[src/rtl/apb_logic_sequencer.sv]
// apb_logic_sequencer: APB master that runs one logic-operation job on the slave.
// Each job writes op1 to 0x0, op2 to 0x4, and the opcode to 0x8 twice, then reads
// the result from 0xC. The second control write is needed because the slave
// computes its result from the register contents held before each write.
//
// state  | meaning
// -------+---------------------------------------------------------------
// IDLE   | waiting for a job; req_ready high
// SETUP  | APB setup phase of the transfer selected by step
// ACCESS | APB access phase; waits for PREADY, aborts on timeout
// GAP    | one idle bus cycle between transfers (PSEL low)
// RESP   | result/error presented on the response port until rsp_ready
module apb_logic_sequencer #(
    parameter int TIMEOUT = 16
) (
    input  logic        PCLK,
    input  logic        PRESET,
    input  logic        req_valid,
    output logic        req_ready,
    input  logic [31:0] req_op1,
    input  logic [31:0] req_op2,
    input  logic [1:0]  req_op,
    output logic        rsp_valid,
    input  logic        rsp_ready,
    output logic [31:0] rsp_result,
    output logic        rsp_err,
    output logic        PSEL,
    output logic        PENABLE,
    output logic        PWRITE,
    output logic [31:0] PADDR,
    output logic [31:0] PWDATA,
    input  logic [31:0] PRDATA,
    input  logic        PREADY,
    input  logic        PSLVERR
);

    localparam int WCW = $clog2(TIMEOUT + 1);
    localparam logic [2:0] LAST_STEP = 3'd4;

    typedef enum logic [2:0] {
        IDLE,
        SETUP,
        ACCESS,
        GAP,
        RESP
    } state_e;

    state_e          state_q, state_d;
    logic [2:0]      step_q, step_d;
    logic [WCW-1:0]  wait_q, wait_d;
    logic [31:0]     op1_q, op1_d;
    logic [31:0]     op2_q, op2_d;
    logic [1:0]      op_q, op_d;
    logic [31:0]     result_q, result_d;
    logic            err_q, err_d;

    // State and job registers; reset abandons any job in flight.
    always_ff @(posedge PCLK or posedge PRESET) begin
        if (PRESET) begin
            state_q  <= IDLE;
            step_q   <= 3'd0;
            wait_q   <= '0;
            op1_q    <= 32'd0;
            op2_q    <= 32'd0;
            op_q     <= 2'd0;
            result_q <= 32'd0;
            err_q    <= 1'b0;
        end else begin
            state_q  <= state_d;
            step_q   <= step_d;
            wait_q   <= wait_d;
            op1_q    <= op1_d;
            op2_q    <= op2_d;
            op_q     <= op_d;
            result_q <= result_d;
            err_q    <= err_d;
        end
    end

    // Next-state logic: job capture, transfer sequencing, completion and timeout.
    always_comb begin
        state_d  = state_q;
        step_d   = step_q;
        wait_d   = wait_q;
        op1_d    = op1_q;
        op2_d    = op2_q;
        op_d     = op_q;
        result_d = result_q;
        err_d    = err_q;

        case (state_q)
            IDLE: begin
                if (req_valid) begin
                    op1_d   = req_op1;
                    op2_d   = req_op2;
                    op_d    = req_op;
                    step_d  = 3'd0;
                    wait_d  = '0;
                    state_d = SETUP;
                end
            end
            SETUP: begin
                state_d = ACCESS;
            end
            ACCESS: begin
                if (PREADY) begin
                    if (PSLVERR) begin
                        err_d    = 1'b1;
                        result_d = 32'd0;
                        state_d  = RESP;
                    end else if (step_q == LAST_STEP) begin
                        err_d    = 1'b0;
                        result_d = PRDATA;
                        state_d  = RESP;
                    end else begin
                        step_d  = step_q + 3'd1;
                        state_d = GAP;
                    end
                end else if (wait_q == WCW'(TIMEOUT - 1)) begin
                    // This is the TIMEOUT-th stalled cycle: give up on the job.
                    err_d    = 1'b1;
                    result_d = 32'd0;
                    state_d  = RESP;
                end else begin
                    wait_d = wait_q + WCW'(1);
                end
            end
            GAP: begin
                wait_d  = '0;
                state_d = SETUP;
            end
            RESP: begin
                if (rsp_ready) begin
                    state_d = IDLE;
                end
            end
            default: begin
                state_d = IDLE;
            end
        endcase
    end

    // Output decode from state and step only; nothing from req_* or rsp_ready.
    always_comb begin
        logic xfer;
        xfer       = (state_q == SETUP) || (state_q == ACCESS);
        PSEL       = xfer;
        PENABLE    = (state_q == ACCESS);
        PADDR      = 32'd0;
        PWRITE     = 1'b0;
        PWDATA     = 32'd0;
        rsp_valid  = (state_q == RESP);
        rsp_result = result_q;
        rsp_err    = err_q;
        req_ready  = (state_q == IDLE) && !PRESET;
        if (xfer) begin
            case (step_q)
                3'd0: begin
                    PADDR  = 32'h0;
                    PWRITE = 1'b1;
                    PWDATA = op1_q;
                end
                3'd1: begin
                    PADDR  = 32'h4;
                    PWRITE = 1'b1;
                    PWDATA = op2_q;
                end
                3'd2, 3'd3: begin
                    PADDR  = 32'h8;
                    PWRITE = 1'b1;
                    PWDATA = {30'd0, op_q};
                end
                3'd4: begin
                    PADDR = 32'hC;
                end
                default: begin
                    PADDR = 32'h0;
                end
            endcase
        end
    end

endmodule

[config.mk]
export PLATFORM = ihp-sg13g2
export DESIGN_NAME = apb_logic_sequencer
export DESIGN_NICKNAME = d
export VERILOG_FILES = /design/src/rtl/apb_logic_sequencer.sv
export SDC_FILE = /design/constraint.sdc
export NUM_CORES = 1
export LEC_CHECK = 0
export ABC_AREA = 1
export BUFFER_PORTS_ARGS = -buffer_cell sg13g2_buf_2
export CORE_ASPECT_RATIO = 2
export CORE_UTILIZATION = 54
export DETAILED_ROUTE_END_ITERATION = 7
export GPL_ROUTABILITY_DRIVEN = 0
export PLACE_DENSITY = 0.94
export SYNTH_ARGS = -nofsm -noshare
export SYNTH_HDL_FRONTEND = slang
export SYNTH_SLANG_ARGS = --single-unit
[constraint.sdc]
create_clock -name PCLK -period 4.2 [get_ports PCLK]
set_input_delay 0.63 -clock PCLK [delete_from_list [all_inputs] [get_ports PCLK]]
set_output_delay 0.63 -clock PCLK [all_outputs]
set_load 0.005 [all_outputs]
[ihp-sg13g2_excerpts/config.mk]
# Excerpt of ihp-sg13g2/config.mk
# The design's config.mk overrides what is set with ?=.
export DONT_USE_CELLS += \
sg13g2_lgcp_1 \
sg13g2_sighold \
sg13g2_slgcp_1 \
sg13g2_dfrbp_2
export MIN_ROUTING_LAYER    ?= Metal2
export MAX_ROUTING_LAYER    ?= Metal5
[ihp-sg13g2_excerpts/tech.lef]
# Excerpt of ihp-sg13g2/lef/sg13g2_tech.lef
LAYER Metal2
  TYPE ROUTING ;
  DIRECTION VERTICAL ;
  PITCH 0.48 ;
  WIDTH 0.20 ;
END Metal2
LAYER Metal3
  TYPE ROUTING ;
  DIRECTION HORIZONTAL ;
  PITCH 0.42 ;
  WIDTH 0.20 ;
END Metal3
LAYER Metal4
  TYPE ROUTING ;
  DIRECTION VERTICAL ;
  PITCH 0.48 ;
  WIDTH 0.20 ;
END Metal4
LAYER Metal5
  TYPE ROUTING ;
  DIRECTION HORIZONTAL ;
  PITCH 0.42 ;
  WIDTH 0.20 ;
END Metal5
# Excerpt of ihp-sg13g2/lef/sg13g2_stdcell.lef
SITE CoreSite
  CLASS CORE ;
  SIZE 0.48 BY 3.78 ;
END CoreSite
[ihp-sg13g2_excerpts/setRC.tcl]
# Excerpt of ihp-sg13g2/setRC.tcl
# Resistance in kohm and capacitance in pF, per um of wire. Final timing uses extracted values instead.
set_layer_rc -layer Metal2 -resistance 2.53519E-03 -capacitance 1.69121E-04
set_layer_rc -layer Metal3 -resistance 1.54329E-03 -capacitance 1.82832E-04
set_layer_rc -layer Metal4 -resistance 6.31424E-04 -capacitance 1.66454E-04
set_layer_rc -layer Metal5 -resistance 6.84051E-04 -capacitance 8.57431E-05
set_wire_rc -signal -resistance 2.07259E-03 -capacitance 1.73072E-04
set_wire_rc -clock -resistance 2.48603E-03 -capacitance 1.44812E-04
[ihp-sg13g2_excerpts/cells.lib]
/* Parts of the Liberty data used for synthesis and timing (excerpt, values as in the source). It
   holds, for a selection of cell families, the type with the most instances after synthesis of run
   1. It also covers part of the worst setup path after synthesis of run 1. Delay tables are given
   for some arcs of that path, cut to the rows and columns near its slews and loads. Further tables
   are examples, with their first few index points only. Everything else is left out. */
/* ihp-sg13g2/lib/sg13g2_stdcell_typ_1p20V_25C.lib */
library (sg13g2_stdcell_typ_1p20V_25C) {
  delay_model : table_lookup;
  capacitive_load_unit (1,pf);
  leakage_power_unit : "1pW";
  time_unit : "1ns";
  voltage_unit : "1V";
  nom_temperature : 25;
  nom_voltage : 1.2;
  operating_conditions (sg13g2_stdcell_typ_1p20V_25C) {
    process : 1;
    temperature : 25;
    voltage : 1.2;
  }
  power_lut_template (POWER_7x7ds1) {
    variable_1 : input_transition_time;
    variable_2 : total_output_net_capacitance;
  }
  lu_table_template (TIMING_DELAY_7x7ds1) {
    variable_1 : input_net_transition;
    variable_2 : total_output_net_capacitance;
  }
  power_lut_template (passive_POWER_7x1ds1) {
    variable_1 : input_transition_time;
  }
  cell (sg13g2_buf_2) {
    area : 9.072;
    pin (X) {
      direction : "output";
      function : "A";
      max_capacitance : 0.6;
      timing () {
        related_pin : "A";
        timing_sense : positive_unate;
        timing_type : combinational;
        cell_fall (TIMING_DELAY_7x7ds1) {
          index_1 ("0.0186, 0.0966, 0.174");
          index_2 ("0.001, 0.0468, 0.078");
          values ( \
            "0.0610477, 0.122568, 0.157706", \
            "0.0973287, 0.160149, 0.195372", \
            "0.121182, 0.185907, 0.221283" \
          );
        }
      }
    }
    pin (A) {
      direction : "input";
      capacitance : 0.00261926;
      rise_capacitance : 0.002663;
      fall_capacitance : 0.00257552;
    }
  }
  cell (sg13g2_dfrbpq_1) {
    area : 48.9888;
    cell_leakage_power : 510.516;
    pin (Q) {
      direction : "output";
      function : "IQ";
      max_capacitance : 0.3;
      timing () {
        related_pin : "CLK";
        timing_sense : non_unate;
        timing_type : rising_edge;
        cell_fall (TIMING_DELAY_7x7ds1) {
          index_1 ("0.0186, 0.0966");
          index_2 ("0.001, 0.0234");
          values ( \
            "0.154285, 0.209118", \
            "0.191894, 0.246853" \
          );
        }
      }
    }
    pin (CLK) {
      direction : "input";
      capacitance : 0.00276968;
      rise_capacitance : 0.00296935;
      fall_capacitance : 0.00253673;
      internal_power () {
        rise_power (passive_POWER_7x1ds1) {
          index_1 ("0.0186, 0.0966");
          values ( \
            "0.0110468, 0.0106605" \
          );
        }
      }
    }
    pin (D) {
      direction : "input";
      capacitance : 0.00141962;
      rise_capacitance : 0.00140953;
      fall_capacitance : 0.00142972;
    }
    pin (RESET_B) {
      direction : "input";
      capacitance : 0.00508666;
      rise_capacitance : 0.00509659;
      fall_capacitance : 0.00507838;
    }
    ff (IQ,IQN) {
      clear : "RESET_B'";
      clocked_on : "CLK";
      next_state : "D";
    }
  }
  cell (sg13g2_inv_2) {
    area : 7.2576;
    pin (Y) {
      direction : "output";
      function : "!(A)";
      max_capacitance : 0.6;
      timing () {
        related_pin : "A";
        timing_sense : negative_unate;
        timing_type : combinational;
        cell_rise (TIMING_DELAY_7x7ds1) {
          index_1 ("0.0186, 0.0966, 0.174");
          index_2 ("0.001, 0.0468");
          values ( \
            "0.0178818, 0.0843021", \
            "0.0336635, 0.126716", \
            "0.0413265, 0.160105" \
          );
        }
      }
    }
    pin (A) {
      direction : "input";
      capacitance : 0.00567488;
      rise_capacitance : 0.0057764;
      fall_capacitance : 0.00557335;
    }
  }
  cell (sg13g2_mux2_1) {
    area : 18.144;
    cell_leakage_power : 246.339;
    pin (X) {
      direction : "output";
      function : "(!S*A0)+(S*A1)";
      max_capacitance : 0.3;
      internal_power () {
        related_pin : "S";
        rise_power (POWER_7x7ds1) {
          index_1 ("0.0186, 0.0966, 0.174");
          index_2 ("0.001, 0.0234, 0.039");
          values ( \
            "0.00907677, 0.00945737, 0.00948487", \
            "0.00898543, 0.00934673, 0.00940513", \
            "0.00895423, 0.00924473, 0.00930633" \
          );
        }
      }
    }
    pin (A0) {
      direction : "input";
      capacitance : 0.00278055;
      rise_capacitance : 0.00282301;
      fall_capacitance : 0.00273808;
    }
    pin (A1) {
      direction : "input";
      capacitance : 0.00288461;
      rise_capacitance : 0.0029269;
      fall_capacitance : 0.00284232;
    }
    pin (S) {
      direction : "input";
      capacitance : 0.00505031;
      rise_capacitance : 0.00509659;
      fall_capacitance : 0.00500403;
    }
  }
  cell (sg13g2_nand2_1) {
    area : 7.2576;
    cell_leakage_power : 81.2456;
    pin (Y) {
      direction : "output";
      function : "!(A*B)";
      max_capacitance : 0.3;
    }
    pin (A) {
      direction : "input";
      capacitance : 0.00288593;
      rise_capacitance : 0.00292764;
      fall_capacitance : 0.00284422;
    }
    pin (B) {
      direction : "input";
      capacitance : 0.00297812;
      rise_capacitance : 0.00309603;
      fall_capacitance : 0.0028602;
    }
  }
  cell (sg13g2_nand2_2) {
    area : 10.8864;
    pin (Y) {
      direction : "output";
      function : "!(A*B)";
      max_capacitance : 0.6;
      timing () {
        related_pin : "A";
        timing_sense : negative_unate;
        timing_type : combinational;
        cell_fall (TIMING_DELAY_7x7ds1) {
          index_1 ("0.0186, 0.0966");
          index_2 ("0.001, 0.0468, 0.078");
          values ( \
            "0.027759, 0.128487, 0.194985", \
            "0.0486642, 0.169885, 0.237191" \
          );
        }
      }
    }
    pin (A) {
      direction : "input";
      capacitance : 0.00559162;
      rise_capacitance : 0.00568422;
      fall_capacitance : 0.00549903;
    }
    pin (B) {
      direction : "input";
      capacitance : 0.00571313;
      rise_capacitance : 0.00595231;
      fall_capacitance : 0.00547395;
    }
  }
  cell (sg13g2_nor2_1) {
    area : 7.2576;
    cell_leakage_power : 82.9235;
    pin (Y) {
      direction : "output";
      function : "!(A+B)";
      max_capacitance : 0.3;
      timing () {
        related_pin : "B";
        timing_sense : negative_unate;
        timing_type : combinational;
        cell_fall (TIMING_DELAY_7x7ds1) {
          index_1 ("0.0186, 0.0966, 0.174");
          index_2 ("0.001, 0.0234");
          values ( \
            "0.0219387, 0.0737406", \
            "0.0431965, 0.119781", \
            "0.0545436, 0.154157" \
          );
        }
      }
    }
    pin (A) {
      direction : "input";
      capacitance : 0.00304068;
      rise_capacitance : 0.00301218;
      fall_capacitance : 0.00306918;
    }
    pin (B) {
      direction : "input";
      capacitance : 0.00291906;
      rise_capacitance : 0.00299277;
      fall_capacitance : 0.00284534;
    }
  }
  cell (sg13g2_nor2_2) {
    area : 10.8864;
    pin (Y) {
      direction : "output";
      function : "!(A+B)";
      max_capacitance : 0.3;
      timing () {
        related_pin : "B";
        timing_sense : negative_unate;
        timing_type : combinational;
        cell_rise (TIMING_DELAY_7x7ds1) {
          index_1 ("0.0186, 0.0966, 0.174");
          index_2 ("0.001, 0.0234");
          values ( \
            "0.0310609, 0.0993172", \
            "0.0515849, 0.133242", \
            "0.062146, 0.161613" \
          );
        }
      }
    }
    pin (A) {
      direction : "input";
      capacitance : 0.00580332;
      rise_capacitance : 0.0057576;
      fall_capacitance : 0.00584904;
    }
    pin (B) {
      direction : "input";
      capacitance : 0.00560432;
      rise_capacitance : 0.00575112;
      fall_capacitance : 0.00545751;
    }
  }
}
==> Cells and area after synthesis of run 1, for the excerpt's cell types <==
{ "synth_cells_by_type": {"columns": ["lib_cell", "n", "total_area_um2"], "rows": [
  ["dfrbpq_1", 110, 5388.8],
  ["nand2_1", 86, 624.2],
  ["mux2_1", 66, 1197.5],
  ["nor2_1", 41, 297.6],
  ["buf_2", 11, 99.8],
  ["nand2_2", 4, 43.5],
  ["nor2_2", 3, 32.7],
  ["inv_2", 1, 7.3],
  ["other types (20)", 169, 1577.4],
  ["total", 491, 9268.6]
]} }

==> Worst setup path after synthesis of run 1, arc by arc <==
Ideal clock, no wire load.
{ "synth_launch": {"path_kind": "register to output", "launch_clock_arrival_ns": 0.0000} }
{ "synth_path_arcs": {"columns": ["lib_cell", "pins", "edge_in_out", "input_slew_ns", "fanout", "output_load_pF", "cell_delay_ns"], "rows": [
  ["dfrbpq_1", "CLK -> Q", "rise -> fall", 0.0000, 4, 0.0140, 0.1772],
  ["nor2_2", "B -> Y", "fall -> rise", 0.0518, 3, 0.0119, 0.0758],
  ["nand2_2", "A -> Y", "rise -> fall", 0.0715, 6, 0.0232, 0.0974],
  ["inv_2", "A -> Y", "fall -> rise", 0.0861, 7, 0.0230, 0.0746],
  ["nor2_1", "B -> Y", "rise -> fall", 0.0640, 1, 0.0026, 0.0390],
  ["buf_2", "A -> X", "fall -> fall", 0.0377, 9, 0.0254, 0.1028],
  ["buf_2", "A -> X", "fall -> fall", 0.0514, 10, 0.0307, 0.1165],
  ["nor2_1", "A -> Y", "fall -> rise", 0.0593, 1, 0.0050, 0.0784]
]} }
{ "synth_path_end": {"arrival_ns": 0.7616, "t_required_ns": 3.5700, "setup_slack_ns": 2.8084} }

==> impl_results.md, run 1 <==
- CP startpoint: step_q[0]
- Placed cell area: 10890 um^2
- Residual DRC: 0
- Post-Syn Instances: 491
- Worst R2R End: op1_q[23]
- Crit path kind: flip-flop to output pin
- Remaining antenna violation count after routing: 0
- Worst-path clk slew: 0.03 ns
- Crit Path Max Fanout: 8
- Peak supply drop: 2.959 mV
- Final setup viols: 0
- Post-cts resize count: 0
- Fmax: 424.1 MHz
- Most common cell after layout, fill and taps aside: buf_2
- Crit path max-delay cell type: dfrbpq_1
- Final period utilization: 56.14%
- Worst rel slew slack: 85.07%
- Sequential area share after synthesis: 58.14%
- CP peak stage delay: 0.24 ns
- Crit path top cell by count: buf_1
- Worst-Margin Slew: 0.3743 ns
- Clock root buffer: buf_8
- Layout Nets: between 800 and 900
- Post-DP HPWL: 16980 um
- All-Layer GR Usage: 10.09%
- PD cells: 378.7 nW/um^2
- Synth Register Bits: between 100 and 150
- Clock latency on the worst-skew pair: 0.29 ns
- Max cap viols: 0
- Die height: around 220 um
- CTS sink count: 110
- Number of tapcells: 0
- Num CTS Buffers: 17
- Buffer and inverter count on the worst path: 5
- Leak: 413.6 nW
- Worst path required time: 3.57 ns
- Drt pass-1 iters: 4
- Die W: 127.6 um
- Hold/Removal Path Class: flip-flop to flip-flop
- Tmin final: 2.358 ns
- Worst reg2reg path depth: 9
- CP endpoint: PWDATA[24]
- Mapped Area: 9270 um^2
- Die footprint: 28120 um^2
- CP cell instances: inv_1 -> nor3_2 -> buf_1 -> buf_1 -> buf_1 -> a22oi_1 -> nor2_1 -> buf_2
- Post-CTS Hold Buffers: 0
- Antenna violations before repair: 0
- Fin Clk Skew: between 0.004 and 0.005 ns
- Top routing layer used: Metal4
- Detailed Route WL: about 21000 um
- Metal4 wire length: 580 um
- Routed wl Metal3: about 9400 um
- Final instance area: 11650 um^2
- Setup crit start kind: flip-flop
- Avg Cell Area, Syn: 18.88 um^2
- Worst setup EP type: output pin
- Share of post-route cells with drive strength above 1: 28.71%
- Setup bufs post-CTS: 0
- Top delay family on crit path: buffers and inverters
- Detailed Route Iter0 Violations: 226
- Via density per instance: just under 6
- Crit Reg-Reg Startpoint: state_q[1]
- RSZ-0062 raised after global routing: false
- Setup_tns: 0 ns
- Outcome: finished with violations
- Final Hold Violating Endpoints: 0
- Core ar.: 16720 um^2
- Clk buf depth: 2
- Critical Path Stages: 8
- Area growth syn-to-layout: 25.68%
- Vias in the first global route: 4326
- Row count: 48
- Top Ports: roughly 210
- H-tree level count: 4
- WL/cell: between 20 and 30 um
- Global-route wire length before repair: 31100 um
- Max-fanout violation count: 1
- WP data arrival: 1.73 ns
- Total gr overflow: 0
- Largest net degree at the start of global routing: 17
- Most frequent cells in the layout: buf_2 (175), dfrbpq_1 (110), nand2_1 (86)
- DRT Metal2 WL: about 11000 um
- Yosys warns: 1
- Starting Density: 55.44%
- CTS tree: done
- Number of diodes: 0
- Count of different cell masters after synthesis: 28
- # port buffers: 175
- Max Transition Viols Final: 0
- Worst R2R Setup Slack: about 2.4 ns
- Violated checks: fanout limit
- DR vias: just over 4k
## worst min-delay path, delay by kind of cell (launching register included)
family | cells | cell delay, ns
AND/OR/NAND/NOR | 1 | 0.04
AO/OA/AOI/OAI | 1 | 0.04
flip-flops | 1 | 0.17
## final cells by class
type                            instances  area (um^2)
Sequential cell                       110         5389
Clock buffer                           17        749.3
Inverter                               18        99.79
Tie cell                               30        217.7
Multi-Input combinational cell        302         3211
Timing Repair Buffer                  228         1972
Clock inverter                          2        10.89
Fill cell                             718         5071
## state kept, by name (all words and copies together), names as in the netlist
| name | count |
|---|---|
| op1_q | 32 |
| step_q | 3 |
| state_q | 3 |
| rsp_err | 1 |
| rsp_result | 32 |
| wait_q | 5 |
| op2_q | 32 |
| op_q | 2 |
## per-layer routing
metal / track usage, % / vias up
Metal2: 25.43 / 1921
Metal4: 0.3948 / 0
Metal3: 15.55 / 87
Metal1: - / 2117
Metal5: 0 / -
## through the flow
step	power (mW)	utilization [%]	setup slack [ns]	std cells	hold WS, ns
floorplan	3.037	-	1.474	520	0.2752
global placement	3.491	65.13	2.177	688	0.2790
detailed placement	3.558	65.13	2.070	688	0.2797
CTS	4.427	69.67	1.835	707	0.2925
global route	4.609	69.67	1.707	707	0.3127
finish	4.412	69.67	1.842	707	0.2903
## power breakdown
part           switching (mW)  internal [mW]
Sequential              0.192           2.12
Clock                   0.285          0.571
Combinational           0.620          0.627
Total                    1.10           3.31
## synth_stat cells (all sizes together)
master	number	share of area, %
mux2	66	13
and2	1	0.098
or2	1	0.098
inv	18	1.1
nand2b	2	0.20
nand4	1	0.12
nor2b	4	0.43
xnor2	1	0.16
tielo	1	0.078
buf	60	6.1
a22oi	31	3.6
nand3	9	0.88
a221oi	1	0.16
o21ai	36	3.5
nor3	9	1.0
and3	1	0.14
a21oi	5	0.49
nand2	90	7.2
dfrbpq	110	58
nor2	44	3.6
## worst min-delay path by stage
stage	start	to	slack (ns)	cells after the start
final	rsp_result[23]	rsp_result[23]	0.29	2
after global routing	rsp_result[2]	rsp_result[2]	0.31	2
after CTS	rsp_result[23]	rsp_result[23]	0.29	2
after detailed placement	rsp_result[30]	rsp_result[30]	0.28	2
after global placement	rsp_result[15]	rsp_result[15]	0.28	2
after floorplan	rsp_result[0]	rsp_result[0]	0.28	2
## logic make-up after synthesis
| kind of cell | after synthesis | share of synthesized area [%] |
|---|---|---|
| other | 1 | 0.07830 |
| buffers and inverters | 78 | 7.145 |
| XOR/XNOR | 1 | 0.1566 |
| AO/OA/AOI/OAI | 73 | 7.798 |
| multiplexers | 66 | 12.92 |
| flip-flops | 110 | 58.14 |
| AND/OR/NAND/NOR | 162 | 13.76 |
Note: power is estimated with default switching activity, not from simulation.
==> inputs of run 2 (changes only) <==
Settings changed: CORE_UTILIZATION 54 to 51, PLACE_DENSITY 0.94 to 0.9.
Clock period 4.2 ns to 2.4 ns, I/O delays scaled along.
==> run 2 against run 1 <==
  * The run still ends with fanout limit unresolved
  * Total power grew 75%
  * Via count grew 0.56%
  * Worst hold slack worse by 0.047 ns
  * Design area barely moved
  * Wire length down 1.7%
  * Die area rose by 4.6%
  * Utilization is 4.8 points lower
  * Clock skew grew 0.00071 ns
  * Register-to-register slack got worse by 1.4 ns
==> impl_results.md, run 2 (same netlist as run 1, synthesis figures left out) <==
- Outcome: finished with violations
- Violated checks: fanout limit
- Detailed Route Iter0 Violations: 183 (-19%)
- Placed cell area: 10900 um^2 (+0.10%)
- Starting Density: 51.61% (-3.8 points)
- CTS tree: done
- Sw Share: 24.82% (-0.059 points)
- # port buffers: 175 (unchanged)
- PD cells: 662.1 nW/um^2 (+75%)
- WHS Path Cells: 3 (+1)
- Largest net degree at the start of global routing: 17 (unchanged)
- Total internal power: 5.803 mW (+75%)
- Logic gate share of total power: 28.3% (about the same)
- Setup bufs post-CTS: 0 (unchanged)
- Num CTS Buffers: 17 (unchanged)
- Area of the multi-input gates: 3211 um^2 (unchanged)
- Hold_ws: 0.2430 ns (-0.04724 ns)
- Worst R2R Setup Slack: 0.98 ns (-1.42 ns)
- Crit Reg-Reg Startpoint: step_q[1]
- Dpl cells: 689 (+0.15%)
- Finished Layout Cells: 708 (+0.14%)
- Area growth syn-to-layout: 25.80% (about the same)
- Total gr overflow: 0 (unchanged)
- All-Layer GR Usage: 9.591% (-0.50 points)
- Max cap viols: 0 (unchanged)
- WL/cell: 29.10 um (-1.8%)
- RSZ-0062 raised after global routing: false
- CP cell instances: inv_1 -> nor3_2 -> buf_1 -> buf_1 -> a22oi_1 -> nor2_1 -> buf_2
- Crit path max-delay cell type: dfrbpq_1
- Via density per instance: 5.859 (+0.42%)
- Max Transition Viols Final: 0 (unchanged)
- Post-CTS Hold Buffers: 0 (unchanged)
- Crit Path Max Fanout: 8 (unchanged)
- Detailed Route WL: 20600 um (-1.7%)
- Reg area: 5389 um^2 (unchanged)
- Share of post-route cells with drive strength above 1: 28.95% (+0.24 points)
- Layout Nets: 812 (+0.12%)
- Final period utilization: 80.89%
- Worst Hold Path EP: rsp_result[27]
- Clock latency on the worst-skew pair: 0.29 ns (about the same)
- CTS sink count: 110 (unchanged)
- Worst rel slew slack: 88.81% (+3.7 points)
- Peak supply drop: 6.533 mV (+120%)
- Die footprint: 29410 um^2 (+4.6%)
- Drt pass-1 iters: 4 (unchanged)
- Worst-Margin Slew: 0.2805 ns (-0.09382 ns)
- Die W: 130.3 um (+2.1%)
- CP peak stage delay: 0.24 ns (about the same)
- Crit path kind: flip-flop to output pin
- Worst setup EP type: output pin
- Most frequent cells in the layout: buf_2 (176), dfrbpq_1 (110), nand2_1 (86)
- Global-route wire length before repair: 31510 um (+1.3%)
- Worst path required time: 2.04 ns (-1.53 ns)
- Tmin final: 1.941 ns
- Number of tapcells: 0 (unchanged)
- Clk buf depth: 2 (unchanged)
- Vias in the first global route: 4349 (+0.53%)
- Clock root buffer: buf_8
- H-tree level count: 4 (unchanged)
- Max-fanout violation count: 1 (unchanged)
- Fin Clk Skew: 0.005031 ns (+0.0007139 ns)
- Number of diodes: 0 (unchanged)
- Clk network pwr share: 19.4% (about the same)
- Antenna violations before repair: 0 (unchanged)
- Fmax: 515.1 MHz
- Remaining antenna violation count after routing: 0 (unchanged)
- Post-DP HPWL: 17010 um (+0.18%)
- Hold/Removal Path Class: input port to flip-flop
- Die height: 225.7 um (+2.4%)
- Net switching power: 1.916 mW (+75%)
- Post-cts resize count: 0 (unchanged)
- Residual DRC: 0 (unchanged)
- Setup_tns: 0 ns (unchanged)
- Seq pwr share: 52.3% (about the same)
- Worst R2R End: rsp_result[19]
- Worst reg2reg path depth: 9 (unchanged)
- DR vias: 4148 (+0.56%)
- Hold Startpoint: PRDATA[27]
- Top Ports: 206 (unchanged)
- Final setup viols: 0 (unchanged)
- Final-layout fill cell count: 814 (+13%)
- Most common cell after layout, fill and taps aside: buf_2
- Final Hold Violating Endpoints: 0 (unchanged)
- Worst-path clk slew: 0.03 ns (about the same)
- Tot Pwr: 7.720 mW (+75%)
- Core ar.: 17960 um^2 (+7.4%)
- Final instance area: 11660 um^2 (about the same)
- Crit path top cell by count: buf_1
- Setup crit start kind: flip-flop
- WP data arrival: 1.58 ns (-0.15 ns)
- Row count: 50 (+4.2%)
- Leak: 492.9 nW (+19%)
## run 2: power by group through the flow
| stage | logic, mW | registers, mW | clock network, mW |
|---|---|---|---|
| 2_1_floorplan | 1.36 | 3.95 | 0 |
| 3_3_place_gp | 2.10 | 4.02 | 0 |
| 3_5_place_dp | 2.18 | 4.05 | 0 |
| 4_1_cts | 2.20 | 4.03 | 1.52 |
| 5_1_grt | 2.42 | 4.09 | 1.57 |
| 6_report | 2.19 | 4.03 | 1.50 |
## run 2: metal layers
layer	track usage (%)	routed length (um)	part of all wire, %
Metal5	0	0	0
Metal2	24.50	10500	51
Metal4	0.3194	756	3.7
Metal3	14.82	9347	45
## run 2: worst max path at each step
stage	slack, ns	from	endpoint	cells after the start
6_report	0.46	step_q[0]	PWDATA[27]	7
5_1_grt	0.28	step_q[0]	PWDATA[27]	7
4_1_cts	0.45	step_q[0]	PWDATA[27]	7
3_5_place_dp	0.76	step_q[0]	PWDATA[27]	7
3_3_place_gp	0.84	step_q[0]	PWDATA[27]	7
2_1_floorplan	0.87	PRESET	op1_q[0]	1
## run 2: cell type report
type	instances	share of cell area [%]
repair buffers	229	16.99
flip-flops and latches	110	46.21
multi-input cells	302	27.54
clock inverters	2	0.09336
inverters	18	0.8713
clock buffers	17	6.426
tie cells	30	1.867
## run 2: stage by stage
step                util [%]  setup slack (ns)
global placement       60.69            0.8428
finish                 64.92            0.4585
detailed placement     60.69            0.7630
floorplan                  -            0.8687
global route           64.92            0.2826
CTS                    64.92            0.4455
## run 2: critical path, delay by kind of cell (launching register included)
family / cells / cell delay (ns)
buffers and inverters: 4 / 0.58
AND/OR/NAND/NOR: 2 / 0.31
flip-flops: 1 / 0.24
AO/OA/AOI/OAI: 1 / 0.16
==> inputs of run 3 (changes only) <==
Settings changed: ABC_AREA 1 to 0, PLACE_DENSITY 0.9 to 0.89.
Clock period 2.4 ns to 1.85 ns, I/O delays scaled along.
==> run 3 against run 2 <==
  * Register-to-register slack lost 0.60 ns
  * Design area grew 1.8%
  * Wire length is 0.47% higher
  * The run still ends with fanout limit unresolved
  * Total power rose by 29%
  * Die area is 1.6% higher
  * Clock power increased by 30%
  * Critical path depth unchanged
  * Largest cell class unchanged
  * Final cell count down 4.8%
  * Critical path type unchanged
  * Sequential share of layout area is 0.82 points lower
  * First-iteration DRC count is 1.6% lower
==> impl_results.md, run 3 <==
- Outcome: finished with violations
- Violated checks: fanout limit
- Worst Slack Setup Final: 0.1311 ns (-0.3275 ns)
- Final Hold Violating Endpoints: 0 (unchanged)
- Fmax: approximately 580 MHz
- Core ar.: 18140 um^2 (+1.0%)
- Max-fanout violation count: 1 (unchanged)
- Dpl cells: 655 (-4.9%)
- CP cell instances: buf_1 -> and3_2 -> buf_1 -> buf_2 -> a22oi_1 -> nor2_1 -> buf_2
- Share of post-route cells with drive strength above 1: 31.90% (+2.9 points)
- Final instance area: 11870 um^2 (+1.8%)
- Fin Clk Skew: 0.005383 ns (+0.0003516 ns)
- Clock root buffer: buf_8
- Number of tapcells: 0 (unchanged)
- Final period utilization: ~93%
- Top cell type's share of synthesized area: 56.98% (-1.2 points)
- Setup_tns: 0 ns (unchanged)
- Worst-path clk slew: 0.03 ns (about the same)
- Final-layout fill cell count: 817 (+0.37%)
- Worst rel slew slack: 88.66% (-0.15 points)
- Drt pass-1 iters: 4 (unchanged)
- Largest net degree at the start of global routing: 17 (unchanged)
- Die height: 227.6 um (+0.86%)
- Worst path required time: 1.57 ns (-0.47 ns)
- Tmin final: around 1.7 ns
- Starting Density: 52.13% (+0.52 points)
- Sequential area share after synthesis: 56.98% (-1.2 points)
- WL/cell: 30.71 um (+5.5%)
- Crit path max-delay cell type: and3_2
- Most frequent cells in the layout: buf_2 (183), dfrbpq_1 (110), mux2_1 (95)
- Die W: 131.3 um (+0.74%)
- Mapped Area: 9458 um^2 (+2.0%)
- Synth top area cells: dfrbpq_1 (57%), mux2_1 (18%), and2_1 (3.7%), a22oi_1 (3.6%), buf_1 (3.5%)
- Count leader, synth: dfrbpq_1
- Clk buf depth: 2 (unchanged)
- Yosys warns: 1 (unchanged)
- Final setup viols: 0 (unchanged)
- Via density per instance: 5.847 (-0.20%)
- Max Transition Viols Final: 0 (unchanged)
- Die footprint: 29880 um^2 (+1.6%)
- DR vias: 3941 (-5.0%)
- Top Ports: 206 (unchanged)
- Remaining antenna violation count after routing: 0 (unchanged)
- Setup crit start kind: flip-flop
- Detailed Route Iter0 Violations: 180 (-1.6%)
- Worst setup EP type: output pin
- PD cells: 840.9 nW/um^2 (+27%)
- Post-Syn Instances: 454 (-7.5%)
- Hold/Removal Path Class: input port to flip-flop
- Leading area contributor after synthesis: dfrbpq_1
- Avg Cell Area, Syn: 20.83 um^2 (+10%)
- Post-DP HPWL: 17000 um (about the same)
- CP peak stage delay: 0.26 ns (+0.02 ns)
- Count of different cell masters after synthesis: 29 (+3.6%)
- RSZ-0062 raised after global routing: false
- Vias in the first global route: 4225 (-2.9%)
- All-Layer GR Usage: 9.627% (+0.036 points)
- Synth Register Bits: 110 (unchanged)
- Total gr overflow: 0 (unchanged)
- Crit path kind: flip-flop to output pin
- Worst-Margin Slew: 0.2844 ns (+0.003887 ns)
- Num CTS Buffers: 17 (unchanged)
- Post-layout util: 65.43% (+0.51 points)
- Synth top cells by count: dfrbpq_1 (110), mux2_1 (95), buf_1 (46)
- Finished Layout Cells: 674 (-4.8%)
- Crit Path Max Fanout: 8 (unchanged)
- Residual DRC: 0 (unchanged)
- Leak: 490.5 nW (-0.50%)
- Tot Pwr: 9.983 mW (+29%)
- WP data arrival: 1.44 ns (-0.14 ns)
- Detailed Route WL: 20700 um (+0.47%)
- # port buffers: 175 (unchanged)
- Area growth syn-to-layout: 25.51%
- Top_reg_cell synth: dfrbpq_1
- Global-route wire length before repair: 31390 um (-0.39%)
- Antenna violations before repair: 0 (unchanged)
- H-tree level count: 4 (unchanged)
- Most common cell after layout, fill and taps aside: buf_2
- Number of diodes: 0 (unchanged)
- CTS tree: done
- Peak supply drop: 5.009 mV (-23%)
- Layout Nets: 778 (-4.2%)
- Placed cell area: 11100 um^2 (+1.9%)
- Pre-CTS setup slack: 0.3699 ns (-0.3932 ns)
- Row count: 50 (unchanged)
- Max cap viols: 0 (unchanged)
- CTS sink count: 110 (unchanged)
- Clock latency on the worst-skew pair: 0.30 ns (about the same)
- Hold_ws: 0.1686 ns (-0.07446 ns)
==> run 3: logic make-up (layout without fill, tap and decap cells) <==
logic type             Yosys count  count (layout)  share of synthesized area (%)
AND/OR/NAND/NOR                110             110                          10.05
buffers and inverters           76             267                          7.425
multiplexers                    99              99                          19.07
other                            1              30                        0.07674
XOR/XNOR                         1               1                         0.1535
flip-flops                     110             110                          56.98
AO/OA/AOI/OAI                   57              57                          6.242
==> run 3: final cells by class <==
| class | count | area [um^2] | area share, % |
|---|---|---|---|
| clock inverters | 2 | 10.89 | 0.09170 |
| inverters | 14 | 79.83 | 0.6725 |
| clock buffers | 17 | 749.3 | 6.312 |
| repair buffers | 234 | 2059 | 17.35 |
| multi-input cells | 267 | 3366 | 28.35 |
| flip-flops and latches | 110 | 5389 | 45.39 |
| tie cells | 30 | 217.7 | 1.834 |
==> run 3: worst paths after layout <==
path,from,endpoint,slack [ns],cells after the start
max,step_q[0],PWDATA[5],0.13,7
min,req_op1[4],op1_q[4],0.17,2
max reg2reg,step_q[2],rsp_result[24],0.38,6
min reg2reg,wait_q[4],wait_q[4],0.27,2
max in group asynchronous,PRESET,op2_q[31],1.05,5
min in group asynchronous,PRESET,op2_q[6],0.32,3
==> run 3: report_power, final <==
part	switching, mW	internal, mW	total [mW]
Combinational	1.31	1.58	2.89
Clock	0.655	1.30	1.95
Sequential	0.401	4.74	5.14
Total	2.36	7.62	9.98
==> run 3: what timing repair did <==
| item | CTS | global route |
|---|---|---|
| endpoints found under the setup margin | 0 | 17 |
| gates resized for setup | 0 | 4 |
| setup buffers | 0 | 0 |
| hold buffers | 0 | 0 |
==> run 3: critical path, delay by kind of cell (launching register included) <==
family	cells	cell delay, ns
flops	1	0.18
compound gates	1	0.08
simple gates	2	0.35
buf+inv	4	0.53
==> run 3: routing by layer <==
metal / routed length (um) / track usage (%) / up-vias
Metal5: 0 / 0 / -
Metal3: 9304 / 14.70 / 99
Metal4: 441 / 0 / 0
Metal1: - / - / 2026
Metal2: 10950 / 25.14 / 1816
